## config.mk

```make
export PLATFORM = asap7
export DESIGN_NAME = uart_rx
export DESIGN_NICKNAME = d
export VERILOG_FILES = /design/src/rtl/uart_rx.sv
export SDC_FILE = /design/constraint.sdc
export NUM_CORES = 1
export LEC_CHECK = 0
export ABC_AREA = 0
export BUFFER_PORTS_ARGS = -buffer_cell BUFx4_ASAP7_75t_R
export CELL_PAD_IN_SITES_DETAIL_PLACEMENT = 1
export CELL_PAD_IN_SITES_GLOBAL_PLACEMENT = 1
export CORE_MARGIN = 1
export CORE_UTILIZATION = 30
export CORNER = TC
export CTS_BUF_LIST = BUFx4_ASAP7_75t_R BUFx8_ASAP7_75t_R
export CTS_CLUSTER_DIAMETER = 15
export DETAILED_ROUTE_END_ITERATION = 10
export PLACE_DENSITY = 0.63
export SKIP_CTS_REPAIR_TIMING = 1
export SLEW_MARGIN = 20
export SYNTH_ARGS = -nofsm -noshare
export SYNTH_HDL_FRONTEND = slang
export SYNTH_SLANG_ARGS = --single-unit
```

## constraint.sdc

```tcl
# times in ps, capacitances in fF
create_clock -name clk -period 340 [get_ports clk]
set_input_delay 17 -clock clk [delete_from_list [all_inputs] [get_ports clk]]
set_output_delay 17 -clock clk [all_outputs]
set_load 2 [all_outputs]
```

## src/rtl/uart_rx.sv

```systemverilog
`default_nettype none
// ============================================================================
//  Module   : uart_rx
//  Purpose  : Oversampling UART receiver. Synchronises the serial line,
//             qualifies the start bit, majority-votes three mid-bit samples,
//             assembles LSB-first data, checks optional parity and the stop
//             bit, and emits a one-cycle status pulse per frame.
//  Ports    : clk        - oversampling clock (Prescale clocks per bit)
//             rst_n      - asynchronous active-low reset
//             RX_IN      - serial line, idle high, asynchronous
//             Prescale   - oversampling ratio (8, 16 or 32)
//             PAR_EN     - frame carries a parity bit
//             PAR_TYP    - 0 even parity, 1 odd parity
//             P_DATA     - last good data word, held between good frames
//             Data_Valid - pulse: frame received without error
//             Par_Err    - pulse: parity mismatch
//             Stp_Err    - pulse: stop bit sampled low
//  Revision : 1.0 - initial release
// ============================================================================
module uart_rx #(
    parameter int DATA_WIDTH = 8
) (
    input  logic                  clk,
    input  logic                  rst_n,
    input  logic                  RX_IN,
    input  logic [5:0]            Prescale,
    input  logic                  PAR_EN,
    input  logic                  PAR_TYP,
    output logic [DATA_WIDTH-1:0] P_DATA,
    output logic                  Data_Valid,
    output logic                  Par_Err,
    output logic                  Stp_Err
);

    localparam int BCW = (DATA_WIDTH > 1) ? $clog2(DATA_WIDTH) : 1;

    localparam logic [2:0] S_IDLE   = 3'd0;
    localparam logic [2:0] S_START  = 3'd1;
    localparam logic [2:0] S_DATA   = 3'd2;
    localparam logic [2:0] S_PARITY = 3'd3;
    localparam logic [2:0] S_STOP   = 3'd4;

    // Line synchroniser
    logic                  sync1_q;
    logic                  rx_s_q;

    // Frame state
    logic [2:0]            state_q,     state_d;
    logic [5:0]            edge_cnt_q,  edge_cnt_d;
    logic [BCW-1:0]        bit_cnt_q,   bit_cnt_d;
    logic [5:0]            prescale_q,  prescale_d;
    logic                  par_en_q,    par_en_d;
    logic                  par_typ_q,   par_typ_d;
    logic                  samp0_q,     samp0_d;
    logic                  samp1_q,     samp1_d;
    logic                  maj_q,       maj_d;
    logic                  par_bad_q,   par_bad_d;
    logic [DATA_WIDTH-1:0] shreg_q,     shreg_d;

    // Outputs
    logic [DATA_WIDTH-1:0] p_data_q,    p_data_d;
    logic                  dv_q,        dv_d;
    logic                  perr_q,      perr_d;
    logic                  serr_q,      serr_d;

    // Sample points within a bit, all relative to the captured ratio
    logic [5:0] w_half;
    logic [5:0] w_smp0;
    logic [5:0] w_smp2;
    logic [5:0] w_eval;
    logic [5:0] w_last;
    logic       w_at_eval;
    logic       w_at_last;
    logic       w_maj3;
    logic       w_bad_par;

    assign w_half    = prescale_q >> 1;
    assign w_smp0    = w_half - 6'd1;
    assign w_smp2    = w_half + 6'd1;
    assign w_eval    = w_half + 6'd2;
    assign w_last    = prescale_q - 6'd1;
    assign w_at_eval = (edge_cnt_q == w_eval);
    assign w_at_last = (edge_cnt_q == w_last);
    // Third sample is the live line value at P/2+1
    assign w_maj3    = (samp0_q & samp1_q) | (samp0_q & rx_s_q) | (samp1_q & rx_s_q);
    assign w_bad_par = par_en_q & par_bad_q;

    always_comb begin
        state_d    = state_q;
        edge_cnt_d = edge_cnt_q;
        bit_cnt_d  = bit_cnt_q;
        prescale_d = prescale_q;
        par_en_d   = par_en_q;
        par_typ_d  = par_typ_q;
        samp0_d    = samp0_q;
        samp1_d    = samp1_q;
        maj_d      = maj_q;
        par_bad_d  = par_bad_q;
        shreg_d    = shreg_q;
        p_data_d   = p_data_q;
        dv_d       = 1'b0;
        perr_d     = 1'b0;
        serr_d     = 1'b0;

        if (state_q != S_IDLE) begin
            edge_cnt_d = w_at_last ? 6'd0 : edge_cnt_q + 6'd1;
            if (edge_cnt_q == w_smp0) samp0_d = rx_s_q;
            if (edge_cnt_q == w_half) samp1_d = rx_s_q;
            if (edge_cnt_q == w_smp2) maj_d   = w_maj3;
        end

        case (state_q)
            S_IDLE: begin
                edge_cnt_d = 6'd0;
                bit_cnt_d  = '0;
                if (!rx_s_q) begin
                    // The detection cycle itself is edge 0 of the start bit
                    state_d    = S_START;
                    edge_cnt_d = 6'd1;
                    prescale_d = Prescale;
                    par_en_d   = PAR_EN;
                    par_typ_d  = PAR_TYP;
                    par_bad_d  = 1'b0;
                end
            end
            S_START: begin
                if (w_at_eval && maj_q) begin
                    // Start bit did not hold low through mid-bit: a glitch
                    state_d    = S_IDLE;
                    edge_cnt_d = 6'd0;
                end else if (w_at_last) begin
                    state_d   = S_DATA;
                    bit_cnt_d = '0;
                end
            end
            S_DATA: begin
                if (w_at_eval) begin
                    for (int i = 0; i < DATA_WIDTH; i++) begin
                        if (bit_cnt_q == BCW'(i)) shreg_d[i] = maj_q;
                    end
                end
                if (w_at_last) begin
                    if (bit_cnt_q == BCW'(DATA_WIDTH - 1)) begin
                        bit_cnt_d = '0;
                        state_d   = par_en_q ? S_PARITY : S_STOP;
                    end else begin
                        bit_cnt_d = bit_cnt_q + 1'b1;
                    end
                end
            end
            S_PARITY: begin
                // Expected bit is XOR of data, inverted for odd parity
                if (w_at_eval) par_bad_d = maj_q ^ (^shreg_q) ^ par_typ_q;
                if (w_at_last) state_d = S_STOP;
            end
            S_STOP: begin
                // Leave mid stop bit so a following start edge is not missed
                if (w_at_eval) begin
                    serr_d     = ~maj_q;
                    perr_d     = w_bad_par;
                    dv_d       = maj_q & ~w_bad_par;
                    if (maj_q && !w_bad_par) p_data_d = shreg_q;
                    state_d    = S_IDLE;
                    edge_cnt_d = 6'd0;
                end
            end
            default: begin
                state_d    = S_IDLE;
                edge_cnt_d = 6'd0;
            end
        endcase
    end

    always_ff @(posedge clk or negedge rst_n) begin
        if (!rst_n) begin
            sync1_q    <= 1'b1;
            rx_s_q     <= 1'b1;
            state_q    <= S_IDLE;
            edge_cnt_q <= 6'd0;
            bit_cnt_q  <= '0;
            prescale_q <= 6'd0;
            par_en_q   <= 1'b0;
            par_typ_q  <= 1'b0;
            samp0_q    <= 1'b1;
            samp1_q    <= 1'b1;
            maj_q      <= 1'b1;
            par_bad_q  <= 1'b0;
            shreg_q    <= '0;
            p_data_q   <= '0;
            dv_q       <= 1'b0;
            perr_q     <= 1'b0;
            serr_q     <= 1'b0;
        end else begin
            sync1_q    <= RX_IN;
            rx_s_q     <= sync1_q;
            state_q    <= state_d;
            edge_cnt_q <= edge_cnt_d;
            bit_cnt_q  <= bit_cnt_d;
            prescale_q <= prescale_d;
            par_en_q   <= par_en_d;
            par_typ_q  <= par_typ_d;
            samp0_q    <= samp0_d;
            samp1_q    <= samp1_d;
            maj_q      <= maj_d;
            par_bad_q  <= par_bad_d;
            shreg_q    <= shreg_d;
            p_data_q   <= p_data_d;
            dv_q       <= dv_d;
            perr_q     <= perr_d;
            serr_q     <= serr_d;
        end
    end

    assign P_DATA     = p_data_q;
    assign Data_Valid = dv_q;
    assign Par_Err    = perr_q;
    assign Stp_Err    = serr_q;

endmodule
`default_nettype wire

```

==> results.sh <==
export IMPL_status="finished, final reports clean"
export IMPL_synth_seq_cells=45
export IMPL_die_y_um=14.1
export IMPL_syn_to_final_growth_pct=22.4
export IMPL_wl_m2_um=355
export IMPL_root_buffer="BUFx4"
export IMPL_finClkSkew_ps=4.02
export IMPL_async_flop_share=1.00
export IMPL_wl_m3_um=484
export IMPL_synthAdderAreaFrac=0.00301
export IMPL_initial_core_util=0.307
export IMPL_final_hold_violation_count=0
export IMPL_vias_per_cell=6.11
export IMPL_final_nets=431
export IMPL_synth_comb_area_leader="simple AND/OR/NAND/NOR gates"
export IMPL_grt_pass1_vias=2838
export IMPL_top_layer="M5"
export IMPL_grt_max_degree=46
export IMPL_critPathCapture="state_q[0]"
export IMPL_period_needed_ps=337
export IMPL_ant_nets=0
export IMPL_wl_m4_um=52
export IMPL_yosysWarnings=1
export IMPL_drv_slew=0
export IMPL_reg2reg_slack_ps=3
export IMPL_arrival_ps=392
export IMPL_synth_xor_area_frac=0.0815
export IMPL_place_hpwl_um=655
export IMPL_synthCells=314
export IMPL_netlist_area_leader_share=0.391
export IMPL_vias=3109
export IMPL_crit_required_ps=396
export IMPL_rsz0062_at_grt="true"
export IMPL_floorplan_die_area_um2=198
export IMPL_crit_start="prescale_q[5]"
export IMPL_crit_fanout=6
export IMPL_synth_distinct_cells=41
export IMPL_clockBufferDepth=2
export IMPL_routed_wl_um=899
export IMPL_dp_cells=472
export IMPL_drc_errors=0
export IMPL_place_gp_congestion=0.518
export IMPL_synth_compound_area_frac=0.175
export IMPL_leakage_nw=41.3
export IMPL_timing_slew_headroom=0.621
export IMPL_synthFlopType="DFFASRHQNx1"
export IMPL_powerDensity_nw_per_um2=16600
export IMPL_reg2reg_depth=7
export IMPL_timing_final_crit_share=0.990
export IMPL_pre_cts_ws_ps=2.04
export IMPL_synth_most_common_cell="DFFASRHQNx1"
export IMPL_worst_setup_path_start_kind="register"
export IMPL_drive_above_1_share=0.387
export IMPL_fmax_mhz=2970
export IMPL_syn_avg_cell_area_um2=0.139
export IMPL_synth_area_um2=43.7
export IMPL_r2r_end="state_q[0]"
export IMPL_worst_setup_path_end_kind="register"
export IMPL_synthSimpleGateAreaFrac=0.263
export IMPL_cts_buffers=5
export IMPL_fp_row_count=44
export IMPL_path_class="register to register"
export IMPL_cts_htree_levels=2
export IMPL_grt_pass1_wl_mm=1.39
export IMPL_timing_rr_start="prescale_q[5]"
export IMPL_cts_sinks=45
export IMPL_ios=22
export IMPL_gr_usage_all_layers=0.0550
export IMPL_finalNonFillerCells=509
export IMPL_port_buffers=21
export IMPL_antenna_cells=0
export IMPL_drv_cap=0
export IMPL_synth_top_cell_by_area="DFFASRHQNx1"
export IMPL_setup_viol=0
export IMPL_chipWidth_um=14.1
export IMPL_clk_latency_ps=59
export IMPL_ys_top_cells_by_count="DFFASRHQNx1 (45), INVx1 (34), OA21x2 (25)"
export IMPL_ys_seq_area_frac=0.391
export IMPL_grt_overflow=0
export IMPL_drtPass1Iterations=4
export IMPL_path_clk_slew_ps=29
export IMPL_wl_per_cell_um=1.77
export IMPL_synth_area_leaders="DFFASRHQNx1 (39%), OA21x2 (5.8%), XNOR2x2 (5.1%)"
export IMPL_drt_iter0_drc=91
export IMPL_ir_drop_mv=3.36
export IMPL_min_path_type="input pin to asynchronous set/reset pin"
export IMPL_fin_ws_ps=3.27
export IMPL_whs_ps=8.22
export IMPL_worst_slew_pin_slew_ps=121
export IMPL_core_um2=142
export IMPL_cts_tree="done"
export IMPL_report_power_total_uw=885
stage by stage:
step	util	TNS, ps	area (um2)
after detailed placement	0.353	0	50.3
after floorplan	-	0	45.6
after CTS	0.359	-8.69	51.1
final	0.375	0	53.5
after global routing	0.375	-22.2	53.5
after global placement	0.353	0	50.3
final cells by class:
class                      instances  area (um2)
timing repair buffer              73        6.66
tie                               45        1.97
sequential                        45        17.1
clock buffer                       5       0.510
tap                               88        2.57
clock inverter                     3       0.262
inverter                          34        1.49
multi-input combinational        216        22.9
fill                             862        89.0
cell families (layout without fill, tap and decap cells):
group                      after synthesis  in the layout
AOI/OAI and AO/OA                       69             69
xor gates and xnor gates                22             22
adders and majority gates                1              1
buffers and inverters                   53            115
DFF                                     45             45
other                                    1             45
and+or+nand+nor                        123            124
metal layers:
layer / up-vias / GRT usage
M3: 91 / 0.120
M1: 1221 / -
M4: 10 / 0.0160
M2: 1787 / 0.121
M6: 0 / 0
M5: 0 / 0.00824
M7: - / 0
cell usage in the layout (no fill, tap or decap), types with 3 or more instances in the layout:
| cell type | Yosys | layout |
|---|---|---|
| DFFASRHQNx1 | 45 | 45 |
| TIEHIx1 | 1 | 45 |
| INVx1 | 34 | 34 |
| BUFx4 | 0 | 26 |
| OA21x2 | 25 | 25 |
| BUFx3 | 4 | 25 |
| NAND2x1 | 24 | 24 |
| NOR2x1 | 22 | 22 |
| BUFx2 | 4 | 22 |
| OR3x1 | 19 | 20 |
| AND3x1 | 19 | 19 |
| AO21x1 | 18 | 17 |
| XNOR2x2 | 14 | 14 |
| AND2x2 | 10 | 10 |
| XOR2x2 | 6 | 6 |
| OR2x2 | 6 | 6 |
| OA211x2 | 6 | 6 |
| AND4x1 | 6 | 6 |
| AOI21x1 | 5 | 5 |
| BUFx6f | 7 | 5 |
| OAI21x1 | 4 | 4 |
| AO221x2 | 3 | 3 |
| AND4x2 | 3 | 3 |
sequential cells by signal (all words and copies together), names as in the netlist:
| name | cells |
|---|---|
| samp0_q | 1 |
| bit_cnt_q | 3 |
| Data_Valid | 1 |
| samp1_q | 1 |
| maj_q | 1 |
| P_DATA | 8 |
| par_typ_q | 1 |
| sync1_q | 1 |
| par_bad_q | 1 |
| state_q | 3 |
| par_en_q | 1 |
| Par_Err | 1 |
| Stp_Err | 1 |
| prescale_q | 6 |
| edge_cnt_q | 6 |
| shreg_q | 8 |
| rx_s_q | 1 |
worst min path at each step:
| stage | endpoint | start | slack, ps |
|---|---|---|---|
| 6_report | state_q[1] | rst_n | 8 |
| 5_1_grt | prescale_q[0] | Prescale[0] | 9 |
| 4_1_cts | sync1_q | RX_IN | -39 |
| 3_5_place_dp | sync1_q | RX_IN | 30 |
| 3_3_place_gp | sync1_q | RX_IN | 30 |
| 2_1_floorplan | maj_q | rst_n | -10 |
power breakdown:
group | internal [mW] | total [mW] | switching [mW]
clock network | 0.0312 | 0.0898 | 0.0586
logic | 0.305 | 0.579 | 0.274
registers | 0.173 | 0.216 | 0.0436
worst max-delay path, stage by stage, from the launching register on:
cell         delay (ps)
DFFASRHQNx1          86
XNOR2x1              37
OR3x1                38
AO221x2              46
OR3x1                40
AND2x2               27
OA211x2              31
OA22x2               26
No activity file was read; power rests on OpenSTA's default activity.
